==> src/rtl/bw_seq_mult.sv <==
// Sequential signed Baugh-Wooley multiplier: one partial-product row per cycle into a carry-save pair.
// Optional saturated output enabled by defining BW_SEQ_MULT_SAT_EN.
module bw_seq_mult #(
  parameter int WIDTH = 8
) (
  input  logic               clk,
  input  logic               rst_n,
  input  logic               in_valid,
  output logic               in_ready,
  input  logic [WIDTH-1:0]   a,
  input  logic [WIDTH-1:0]   b,
  output logic               out_valid,
  input  logic               out_ready,
  output logic [2*WIDTH-1:0] product
`ifdef BW_SEQ_MULT_SAT_EN
  ,
  output logic [WIDTH-1:0]   sat_product,
  output logic               sat_flag
`endif
);

  localparam int PW = 2 * WIDTH;
  localparam int CW = $clog2(WIDTH);
  localparam logic [CW-1:0] LAST_ROW = CW'(WIDTH - 1);
  // Baugh-Wooley correction constant, folded into the sum register at accept time
  localparam logic [PW-1:0] BW_CORR = (PW'(1) << WIDTH) | (PW'(1) << (PW - 1));

  typedef enum logic [1:0] {IDLE, ACC, RESOLVE, DONE} state_t;

  state_t          state;
  state_t          state_next;
  logic [WIDTH-1:0] a_q;
  logic [WIDTH-1:0] b_q;
  logic [CW-1:0]    row_idx;
  logic [PW-1:0]    s_q;
  logic [PW-1:0]    c_q;
  logic [WIDTH-1:0] row_bits;
  logic [PW-1:0]    row_vec;
  logic [PW-1:0]    s_next;
  logic [PW-1:0]    c_next;
  logic [PW-1:0]    sum;

  always_ff @(posedge clk or negedge rst_n) begin
    if (!rst_n) state <= IDLE;
    else        state <= state_next;
  end

  always_comb begin
    state_next = state;
    case (state)
      IDLE:    if (in_valid) state_next = ACC;
      ACC:     if (row_idx == LAST_ROW) state_next = RESOLVE;
      RESOLVE: state_next = DONE;
      DONE:    if (out_ready) state_next = IDLE;
      default: state_next = IDLE;
    endcase
  end

  assign in_ready  = (state == IDLE);
  assign out_valid = (state == DONE);

  // Row terms that mix exactly one sign bit are inverted; the constant preload absorbs the correction
  always_comb begin
    row_bits = '0;
    for (int j = 0; j < WIDTH; j++) begin
      row_bits[j] = a_q[j] & b_q[row_idx];
      if ((row_idx == LAST_ROW) != (j == WIDTH - 1))
        row_bits[j] = ~row_bits[j];
    end
    row_vec = {{WIDTH{1'b0}}, row_bits} << row_idx;
    s_next  = s_q ^ c_q ^ row_vec;
    c_next  = ((s_q & c_q) | (s_q & row_vec) | (c_q & row_vec)) << 1;
  end

  assign sum = s_q + c_q;

`ifdef BW_SEQ_MULT_SAT_EN
  logic             sum_fits;
  logic [WIDTH-1:0] sat_value;

  // The product fits in WIDTH bits when its top WIDTH+1 bits are all copies of the sign
  always_comb begin
    sum_fits  = (&sum[PW-1:WIDTH-1]) | ~(|sum[PW-1:WIDTH-1]);
    sat_value = sum[WIDTH-1:0];
    if (!sum_fits)
      sat_value = sum[PW-1] ? {1'b1, {(WIDTH-1){1'b0}}} : {1'b0, {(WIDTH-1){1'b1}}};
  end
`endif

  always_ff @(posedge clk or negedge rst_n) begin
    if (!rst_n) begin
      a_q         <= '0;
      b_q         <= '0;
      row_idx     <= '0;
      s_q         <= '0;
      c_q         <= '0;
      product     <= '0;
`ifdef BW_SEQ_MULT_SAT_EN
      sat_product <= '0;
      sat_flag    <= 1'b0;
`endif
    end else begin
      case (state)
        IDLE: begin
          if (in_valid && in_ready) begin
            a_q     <= a;
            b_q     <= b;
            row_idx <= '0;
            s_q     <= BW_CORR;
            c_q     <= '0;
          end
        end
        ACC: begin
          s_q     <= s_next;
          c_q     <= c_next;
          row_idx <= row_idx + CW'(1);
        end
        RESOLVE: begin
          product     <= sum;
`ifdef BW_SEQ_MULT_SAT_EN
          sat_product <= sat_value;
          sat_flag    <= ~sum_fits;
`endif
        end
        default: ;
      endcase
    end
  end

endmodule
==> config.mk <==
export PLATFORM = asap7
export DESIGN_NAME = bw_seq_mult
export DESIGN_NICKNAME = d
export VERILOG_FILES = /design/src/rtl/bw_seq_mult.sv
export SDC_FILE = /design/constraint.sdc
export NUM_CORES = 1
export LEC_CHECK = 0
export BUFFER_PORTS_ARGS = -buffer_cell BUFx4_ASAP7_75t_R
export CORE_MARGIN = 1.2
export CORE_UTILIZATION = 40
export CORNER = BC
export CTS_CLUSTER_SIZE = 40
export DETAILED_ROUTE_END_ITERATION = 7
export PLACE_DENSITY_LB_ADDON = 0.08
export SETUP_SLACK_MARGIN = 2.0
export SLEW_MARGIN = 5
export SYNTH_ARGS = -nofsm -noshare
export SYNTH_HDL_FRONTEND = slang
export SYNTH_SLANG_ARGS = --single-unit
==> constraint.sdc <==
# times in ps, capacitances in fF
create_clock -name clk -period 277 [get_ports clk]
set_input_delay 13.85 -clock clk [delete_from_list [all_inputs] [get_ports clk]]
set_output_delay 13.85 -clock clk [all_outputs]
set_load 1 [all_outputs]
[Yosys cells after proc, flatten, opt, wreduce, memory -nomap -nowiden]
Cells that the tools add are included.
Widths: inputs -> output; s select.
Word-level totals
  input port bits: 20
  ROM bits: 0
  bits in writable memories: 0
  word-level logic and storage cells: 68
  latch bits: 0
  output and inout port bits: 18
  bits in registers: 69
  memories kept: 0
Cells by class
  shift operators: 1
  $lt $le $gt $ge: 1
  bitwise gates (word level): 23
  div/mod/pow operators: 0
  mux-type cells: 20
  reductions and logical operators: 6
  eq/ne operators: 8
  multiply operators: 0
  $add $sub $neg: 2
Operator list (count)
  $pmux 16 s2: 2
  $and 15x15->15: 3
  $mux 16: 2
  $xor 16x16->16: 2
  $or 15x15->15: 2
  $add 16x16->16: 1
  $shl 8x3->16: 1
  $mux 1: 9
  $and 1x1->1: 8
  $not 1->1: 8
  $pmux 2 s4: 1
  $mux 2: 3
  $pmux 3 s2: 1
  $eq 2x2->1 const B: 2
  $lt 3x4->1 const B: 1
  $ne 2x1->1 const B: 2
  $ne 2x2->1 const B: 2
  $reduce_and 2->1: 2
  $add 3x1->3 const B: 1
  $bmux 1 s3: 1
  $eq 3x3->1 const B: 1
  $mux 3: 1
  $reduce_and 3->1: 1
  $eq 2x1->1 const B: 1
  other kinds (3): 3

[Logic depth before layout (Yosys ltp)]
Gate-level depths: netlist of run 1.
  depth after elaboration: 10
  gate-level depth with buffers: 11
  gate-level depth less buffers: 11

[Worst setup path before layout of run 1]
Ideal clock, no wire load.
  path kind: register -> register
  from: register s_q[1]
  to: register product[12]
  data arrival time: 268.1 ps
  slack: -5.8 ps
  library setup time: 14.7 ps
  period minus slack after synthesis: 282.8 ps
  buffers on the path: 0
  cell stages (with the launch flop): 12
  data required time: 262.3 ps
  cell sequence: DFFASRHQNx1 > OR2x2 > FAx1 > FAx1 > OAI21x1 > AO221x1 > NAND2x1 > OA21x2 > NOR2x1 > MAJx2 > XNOR2x2 > AO21x1
Between the ends
  longest elaborated chain between the ends: 1
RTL lines
  start, declared: RTL line 35  | logic [PW-1:0] s_q;
  start signal, assigned: RTL line 114  | s_q <= s_next;
  $add 16x16->16: RTL line 75  | assign sum = s_q + c_q;
  end signal, assigned: RTL line 119  | product <= sum;
  end, declared: RTL line 14  | output logic [2*WIDTH-1:0] product
No other way between the ends.
A chain may end at the register's enable or synchronous reset.

[Worst setup path in the final report of run 1]
  from: register row_idx[0]
  to: register s_q[6]
Between the ends
  longest elaborated chain between the ends: 8
  elaborated cells on any way between the ends: 30
  those cells by class: eq/ne (1); shift (1); mux (11); bitwise (17)
RTL lines
  start, declared: RTL line 34  | logic [CW-1:0] row_idx;
  start signal, assigned: RTL line 116  | row_idx <= row_idx + CW'(1);
  $bmux 1 s3: RTL line 66  | row_bits[j] = a_q[j] & b_q[row_idx];
  $mux 1 (implied by the code): RTL line 66
  $and 1x1->1: RTL line 66
  $not 1->1: RTL line 68  | row_bits[j] = ~row_bits[j];
  $mux 1: RTL line 67  | if ((row_idx == LAST_ROW) != (j == WIDTH - 1))
  $shl 8x3->16 (*): RTL line 70  | row_vec = {{WIDTH{1'b0}}, row_bits} << row_idx;
  $xor 16x16->16 (*): RTL line 71  | s_next = s_q ^ c_q ^ row_vec;
  $pmux 16 s2 (*): RTL line 103  | case (state)
Every way passes the cells marked *; elsewhere a longest branch is shown, timed or not. The select of a mux whose other input is x is not followed.

==> results of run 1 <==
synthesized netlist by cell type (5+ instances only):
master,n
DFFASRHQNx1,68
INVx1,64
AO21x1,49
BUFx2,46
OA21x2,33
NOR2x1,32
NAND2x1,29
AND3x1,28
OR3x1,26
OA211x2,25
OAI21x1,22
XNOR2x2,21
AND2x2,19
MAJx2,18
OR4x1,12
OAI22x1,10
OR2x2,10
AND4x1,9
AO32x1,8
AOI211x1,8
AO31x2,7
OA31x2,7
AND5x1,6
XOR2x2,6
AO221x1,5
AOI21x1,5
NOR3x1,5
timing repair:
action,CTS,global route
hold buffers,39,0
setup endpoints to repair,11,20
setup buffers,0,10
hold endpoints to repair,86,0
resized for setup,6,12
cloned,0,1
pin swaps,3,16
cell type report:
class	count	area, sq um
Inverter	64	2.814
Multi-Input combinational cell	418	47.81
Timing Repair Buffer	131	12.03
Clock inverter	6	0.4666
Sequential cell	68	25.78
Fill cell	1042	98.14
Tie cell	68	2.974
Tap cell	102	2.974
Clock buffer	10	1.094
state kept, by name (all words and copies together) (netlist names):
name     flops
product     16
s_q         16
c_q         15
a_q          8
b_q          8
row_idx      3
state        2
power groups by stage:
stage                     Combinational [uW]  Sequential (uW)  Clock, uW
after floorplan                         2170              724          0
after global placement                  2450              790          0
after detailed placement                2470              791          0
after CTS                               2490              783        261
after global routing                    2680              798        273
final                                   2580              783        257
stage by stage:
stage | instance area, sq um | std cells | worst slack [ps] | hold slack [ps] | util (%)
CTS | 94.26 | 856 | 0.7066 | 3.072 | 48.57
detailed placement | 89.75 | 801 | -1.286 | 27.17 | 46.25
global placement | 89.75 | 801 | 2.731 | 26.94 | 46.25
floorplan | 83.03 | 670 | -3.661 | -3.054 | -
finish | 95.94 | 867 | 1.589 | -4.148 | 49.43
global route | 95.94 | 867 | -5.121 | 1.943 | 49.43
worst reg2reg max path, stage delays in order, from the launching register on:
cell and delay (ps):
DFFASRHQNx1 60, NAND2x1 9, OA211x2 27, OR3x2 31, BUFx6f 19, AND5x1 29, OR5x1 38, NAND3x1 15
OR3x1 14, AO221x1 20
worst max-delay path by stage:
stage | from | endpoint | slack (ps) | cells after the start
floorplan | s_q[1]$_DFFE_PN0P_ | product[12]$_DFFE_PN0P_ | -4 | 11
global placement | row_idx[0]$_DFFE_PN0P_ | s_q[6]$_DFFE_PN0P_ | 3 | 9
detailed placement | row_idx[0]$_DFFE_PN0P_ | s_q[6]$_DFFE_PN0P_ | -1 | 9
CTS | row_idx[0]$_DFFE_PN0P_ | s_q[6]$_DFFE_PN0P_ | 0.7 | 9
global route | c_q[1]$_DFFE_PN0P_ | product[12]$_DFFE_PN0P_ | -5 | 11
finish | row_idx[0]$_DFFE_PN0P_ | s_q[6]$_DFFE_PN0P_ | 2 | 9
layout by cell type (no fill, tap or decap), types with 21 or more instances in the layout:
cell type	Yosys	layout
OA21x2	33	33
AO21x1	49	49
XNOR2x2	21	21
INVx1	64	63
BUFx2	46	39
NOR2x1	32	32
OAI21x1	22	22
AND3x1	28	28
OR3x1	26	22
DFFASRHQNx1	68	68
TIEHIx1	1	68
OA211x2	25	25
NAND2x1	29	29
BUFx4	0	47
BUFx3	3	46
cells by family (layout without fill, tap and decap cells):
family / Yosys count / after routing
compound gates: 190 / 190
xor+xnor: 28 / 28
fa+ha+maj: 20 / 20
buf+inv: 116 / 211
flops: 68 / 68
other cells: 1 / 68
simple gates: 180 / 180
routing by layer:
layer	GRT usage [%]	vias to the layer above
M1	-	2366
M2	18.25	3559
M3	15.59	283
M4	1.751	30
M5	1.688	0
M6	0	0
M7	0	-
==> results.json, run 1 <==
{
  "post-route-drc-count": 0,
  "end_kind": "flip-flop",
  "clock_path_buffers": 2,
  "syn_area_sq_um": 80.10,
  "r2r-end": "s_q[6]$_DFFE_PN0P_",
  "seq_area_frac_synth_pct": 32.18,
  "synth_top_cell_by_area": "DFFASRHQNx1",
  "finalClockSkew_ps": 3.596,
  "synth_top_area_share_pct": 32.18,
  "swShare_pct": 43.77,
  "synth_cells": 603,
  "crit_arrival_ps": 310,
  "die_area_sq_um": 273.9,
  "ir_worst_vdd_mv": 8.010,
  "grt_first_pass_wirelength_um": 2794,
  "diodes": 0,
  "ioPinCount": 38,
  "leakage_uw": 0.05338,
  "yosysWarnings": 1,
  "die_height_um": 16.55,
  "path_buf_inv": 1,
  "yosys-top-cells-area": "DFFASRHQNx1 (32%), AO21x1 (5.4%), OA21x2 (4.2%)",
  "hpwl_um": 1249,
  "cp.required_ps": 312,
  "clock_power_share_pct": 7.1,
  "fp.dieW_um": 16.55,
  "tightest_slew_ps": 171.5,
  "core_area_sq_um": 194.1,
  "powerDensity_mw_per_mm2": 37690,
  "nNetsFinal": 782,
  "synthSimpleGateAreaFrac_pct": 21.02,
  "synth_comb_area_leader": "compound AO/OA/AOI/OAI gates",
  "drt_wl_total_um": 1760,
  "std_cell_rows": 51,
  "cts_sinks": 68,
  "slew_viol_final": 0,
  "regToRegSetupSlack_ps": 2,
  "clk_latency_ps": 48,
  "drv_cap": 0,
  "path_cells": "NAND2x1 -> OA211x2 -> OR3x2 -> BUFx6f -> AND5x1 -> OR5x1 -> NAND3x1 -> OR3x1 -> AO221x1",
  "yosys.area_share.adder_pct": 3.458,
  "grt_util_all_layers_pct": 7.694,
  "syn_avg_cell_area_sq_um": 0.1328,
  "m2_length_um": 741,
  "setup_viol": 0,
  "synth.distinct_cells": 39,
  "p_int_uw": 2033,
  "drtPass1Iterations": 4,
  "async_flop_share_pct": 100.0,
  "routed_via_density": 7.195,
  "io_buffers": 37,
  "switchingPower_uw": 1583,
  "synth-xor-area-share_pct": 5.624,
  "final_layout_size_suffix_gt1_share_pct": 40.13,
  "hold_class": "in2async",
  "maxUsedRoutingLayer": "M5",
  "seqPwrFrac_pct": 21.7,
  "min_period_ps": 275.4,
  "crit_family": "simple AND/OR/NAND/NOR gates",
  "slowest_delay_ps": 60,
  "drtIter0Drc": 226,
  "wire_per_inst_um": 2.030,
  "cts_buffers": 9,
  "combinationalPowerShare_pct": 71.2,
  "power_uw": 3616,
  "rsz0062_at_grt": "true",
  "drtAntennaViolNets": 0,
  "crit_path_start_kind": "flip-flop",
  "critical_path_class": "reg2reg",
  "start_util_pct": 41.27,
  "gp_congestion": 0.5625,
  "crit_fanout": 9,
  "fmax_mhz": 3631,
  "failed_checks": "hold timing",
  "cp_slowest_cell": "DFFASRHQNx1",
  "grt_max_degree": 68,
  "reg2reg_depth": 9,
  "holdWs_ps": -4.148,
  "cts_tree": "done",
  "syn_to_final_growth_pct": 19.77,
  "tns_ps": 0,
  "ys.flop_type": "DFFASRHQNx1",
  "status": "finished, violations left",
  "r2r-start": "row_idx[0]$_DFFE_PN0P_",
  "cts_root_buf": "BUFx4",
  "period_share_pct": 99.43,
  "ys_ff_latch": 68,
  "first_global_vias": 5648,
  "synth_compound_area_share_pct": 29.10,
  "m3WireLength_um": 875,
  "grt_overflow_total": 0,
  "m4RoutedLength_um": 109,
  "clkSlewWorstSetupHoldPaths_ps": 19,
  "vias": 6238,
  "max_slew_margin_pct": 46.41,
  "htree_levels": 3,
  "finalHoldViolations": 1
}
Power figures use the tool's default switching activity.
==> run 2: changes to the inputs <==
--- a/config.mk
+++ b/config.mk
@@ -11,8 +11,7 @@
 export CORNER = BC
 export CTS_CLUSTER_SIZE = 40
 export DETAILED_ROUTE_END_ITERATION = 7
-export PLACE_DENSITY_LB_ADDON = 0.08
-export SETUP_SLACK_MARGIN = 2.0
+export SETUP_SLACK_MARGIN = 50.0
 export SLEW_MARGIN = 5
 export SYNTH_ARGS = -nofsm -noshare
 export SYNTH_HDL_FRONTEND = slang
==> results.json, run 2 (synthesized netlist as in run 1, its figures left out) <==
{
  "status": "finished, violations left",
  "failed_checks": "setup timing",
  "regArea_sq_um": 25.78,
  "diodes": 0,
  "grt_max_degree": 69,
  "fp.dieW_um": 16.55,
  "hold_class": "in2async",
  "crit_family": "compound AO/OA/AOI/OAI gates",
  "busiest_layer": "M2",
  "powerDensity_mw_per_mm2": 37770,
  "grt_use_m4_pct": 1.976,
  "r2r-end": "product[12]$_DFFE_PN0P_",
  "regToRegSetupSlack_ps": -0.2,
  "vias": 6120,
  "syn_to_final_growth_pct": 23.28,
  "die_area_sq_um": 273.9,
  "cts_sinks": 68,
  "tns_ps": -0.2165,
  "max_slew_margin_pct": 51.72,
  "finalHoldViolations": 0,
  "gp_congestion": 0.5588,
  "grt_util_all_layers_pct": 7.731,
  "drt_wl_total_um": 1736,
  "fmax_mhz": 3607,
  "end_kind": "flip-flop",
  "first_global_vias": 5822,
  "slew_viol_final": 0,
  "path_buf_inv": 0,
  "crit_path_start_kind": "flip-flop",
  "post-route-drc-count": 0,
  "reg2reg_depth": 11,
  "cp.required_ps": 312,
  "fill_cells": 986,
  "hpwl_um": 1224,
  "final_layout_size_suffix_gt1_share_pct": 42.36,
  "routed_via_density": 6.947,
  "drtPass1Iterations": 4,
  "wire_per_inst_um": 1.970,
  "r2r-start": "s_q[1]$_DFFE_PN0P_",
  "tightest_slew_ps": 154.5,
  "path_cells": "OR2x2 -> FAx1 -> FAx1 -> OAI21x1 -> AO221x1 -> AO221x1 -> NAND2x1 -> NOR2x1 -> MAJx2 -> XNOR2x2 -> AO21x1",
  "htree_levels": 3,
  "io_buffers": 37,
  "drv_cap": 0,
  "slowest_delay_ps": 45,
  "setup_viol": 1,
  "die_height_um": 16.55,
  "critical_path_class": "reg2reg",
  "cts_root_buf": "BUFx4",
  "grt_overflow_total": 0,
  "layout_common_cells": "DFFASRHQNx1 (68), TIEHIx1 (68), INVx1 (63), BUFx3 (54), AO21x1 (49)",
  "core_area_sq_um": 194.1,
  "grt_first_pass_wirelength_um": 2833,
  "crit_arrival_ps": 312,
  "power_uw": 3730,
  "ioPinCount": 38,
  "cts_tree": "done",
  "drtIter0Drc": 160,
  "drtAntennaViolNets": 0,
  "multi_input_area_sq_um": 48.92,
  "m2_usage_pct": 17.19,
  "std_cell_rows": 51,
  "clk_latency_ps": 48,
  "cp_slowest_cell": "DFFASRHQNx1",
  "ir_worst_vdd_mv": 7.559,
  "use_m3_pct": 16.69,
  "min_period_ps": 277.2,
  "nNetsFinal": 797,
  "crit_fanout": 2,
  "start_util_pct": 41.27,
  "period_share_pct": 100.1,
  "clock_path_buffers": 2,
  "rsz0062_at_grt": "true",
  "clkSlewWorstSetupHoldPaths_ps": 19,
  "top_regs": "product x16, s_q x16, c_q x15",
  "finalClockSkew_ps": 3.820,
  "fin_ws_ps": -0.2165,
  "cts_buffers": 9,
  "leakage_uw": 0.05640
}
-- run 2: metrics by stage --
stage          setup WS (ps)  util (%)  std cells  hold WS [ps]  area [sq um]
3_3_place_gp           2.514     46.29        796         27.34         89.83
6_report             -0.2165     50.88        881         3.555         98.75
5_1_grt               -8.829     50.88        881         2.317         98.75
2_1_floorplan         -3.245         -        670        -3.054         83.97
3_5_place_dp         -0.2868     46.29        796         27.73         89.83
4_1_cts              0.04499     50.38        874        0.3428         97.77
-- run 2: area by class of cell --
type	instances	area share, %
tie	68	3.012
multi-input combinational	418	49.53
timing repair buffer	146	14.04
clock buffer	9	0.9302
sequential	68	26.10
tap	102	3.012
clock inverter	6	0.5020
inverter	64	2.864
-- run 2: timing repair --
action | in CTS | in global routing
setup buffers | 24 | 6
gates resized for setup | 24 | 5
hold buffers | 37 | 1
cloned | 2 | 0
endpoints found under the setup margin | 37 | 38
endpoints found under the hold margin | 86 | 4
pin swaps | 38 | 22
-- run 2: power breakdown --
group / switching, uW / internal [uW] / total, uW / leakage (uW)
logic: 1300 / 1420 / 2720 / 0.0476
registers: 168 / 604 / 772 / 0.00771
clock network: 148 / 90.5 / 239 / 0.00104
-- run 2: how the worst max path moves through the flow --
stage | start | endpoint | slack, ps | cells past startpoint
after floorplan | s_q[1]$_DFFE_PN0P_ | product[12]$_DFFE_PN0P_ | -3 | 11
after global placement | c_q[1]$_DFFE_PN0P_ | product[12]$_DFFE_PN0P_ | 3 | 11
after detailed placement | s_q[1]$_DFFE_PN0P_ | product[12]$_DFFE_PN0P_ | -0.3 | 11
after CTS | s_q[1]$_DFFE_PN0P_ | product[12]$_DFFE_PN0P_ | 0.04 | 11
after global routing | s_q[1]$_DFFE_PN0P_ | product[12]$_DFFE_PN0P_ | -9 | 11
final | s_q[1]$_DFFE_PN0P_ | product[12]$_DFFE_PN0P_ | -0.2 | 11
-- run 2: routing by layer --
layer  wire (um)  vias up
M7             0        -
M6             0        0
M5            23        0
M4           110       30
M3           907      238
M2           695     3458
M1             -     2394
-- run 2: worst min-delay path: cells and delay by family --
family,cells,cell delay [ps]
buffers and inverters,3,64
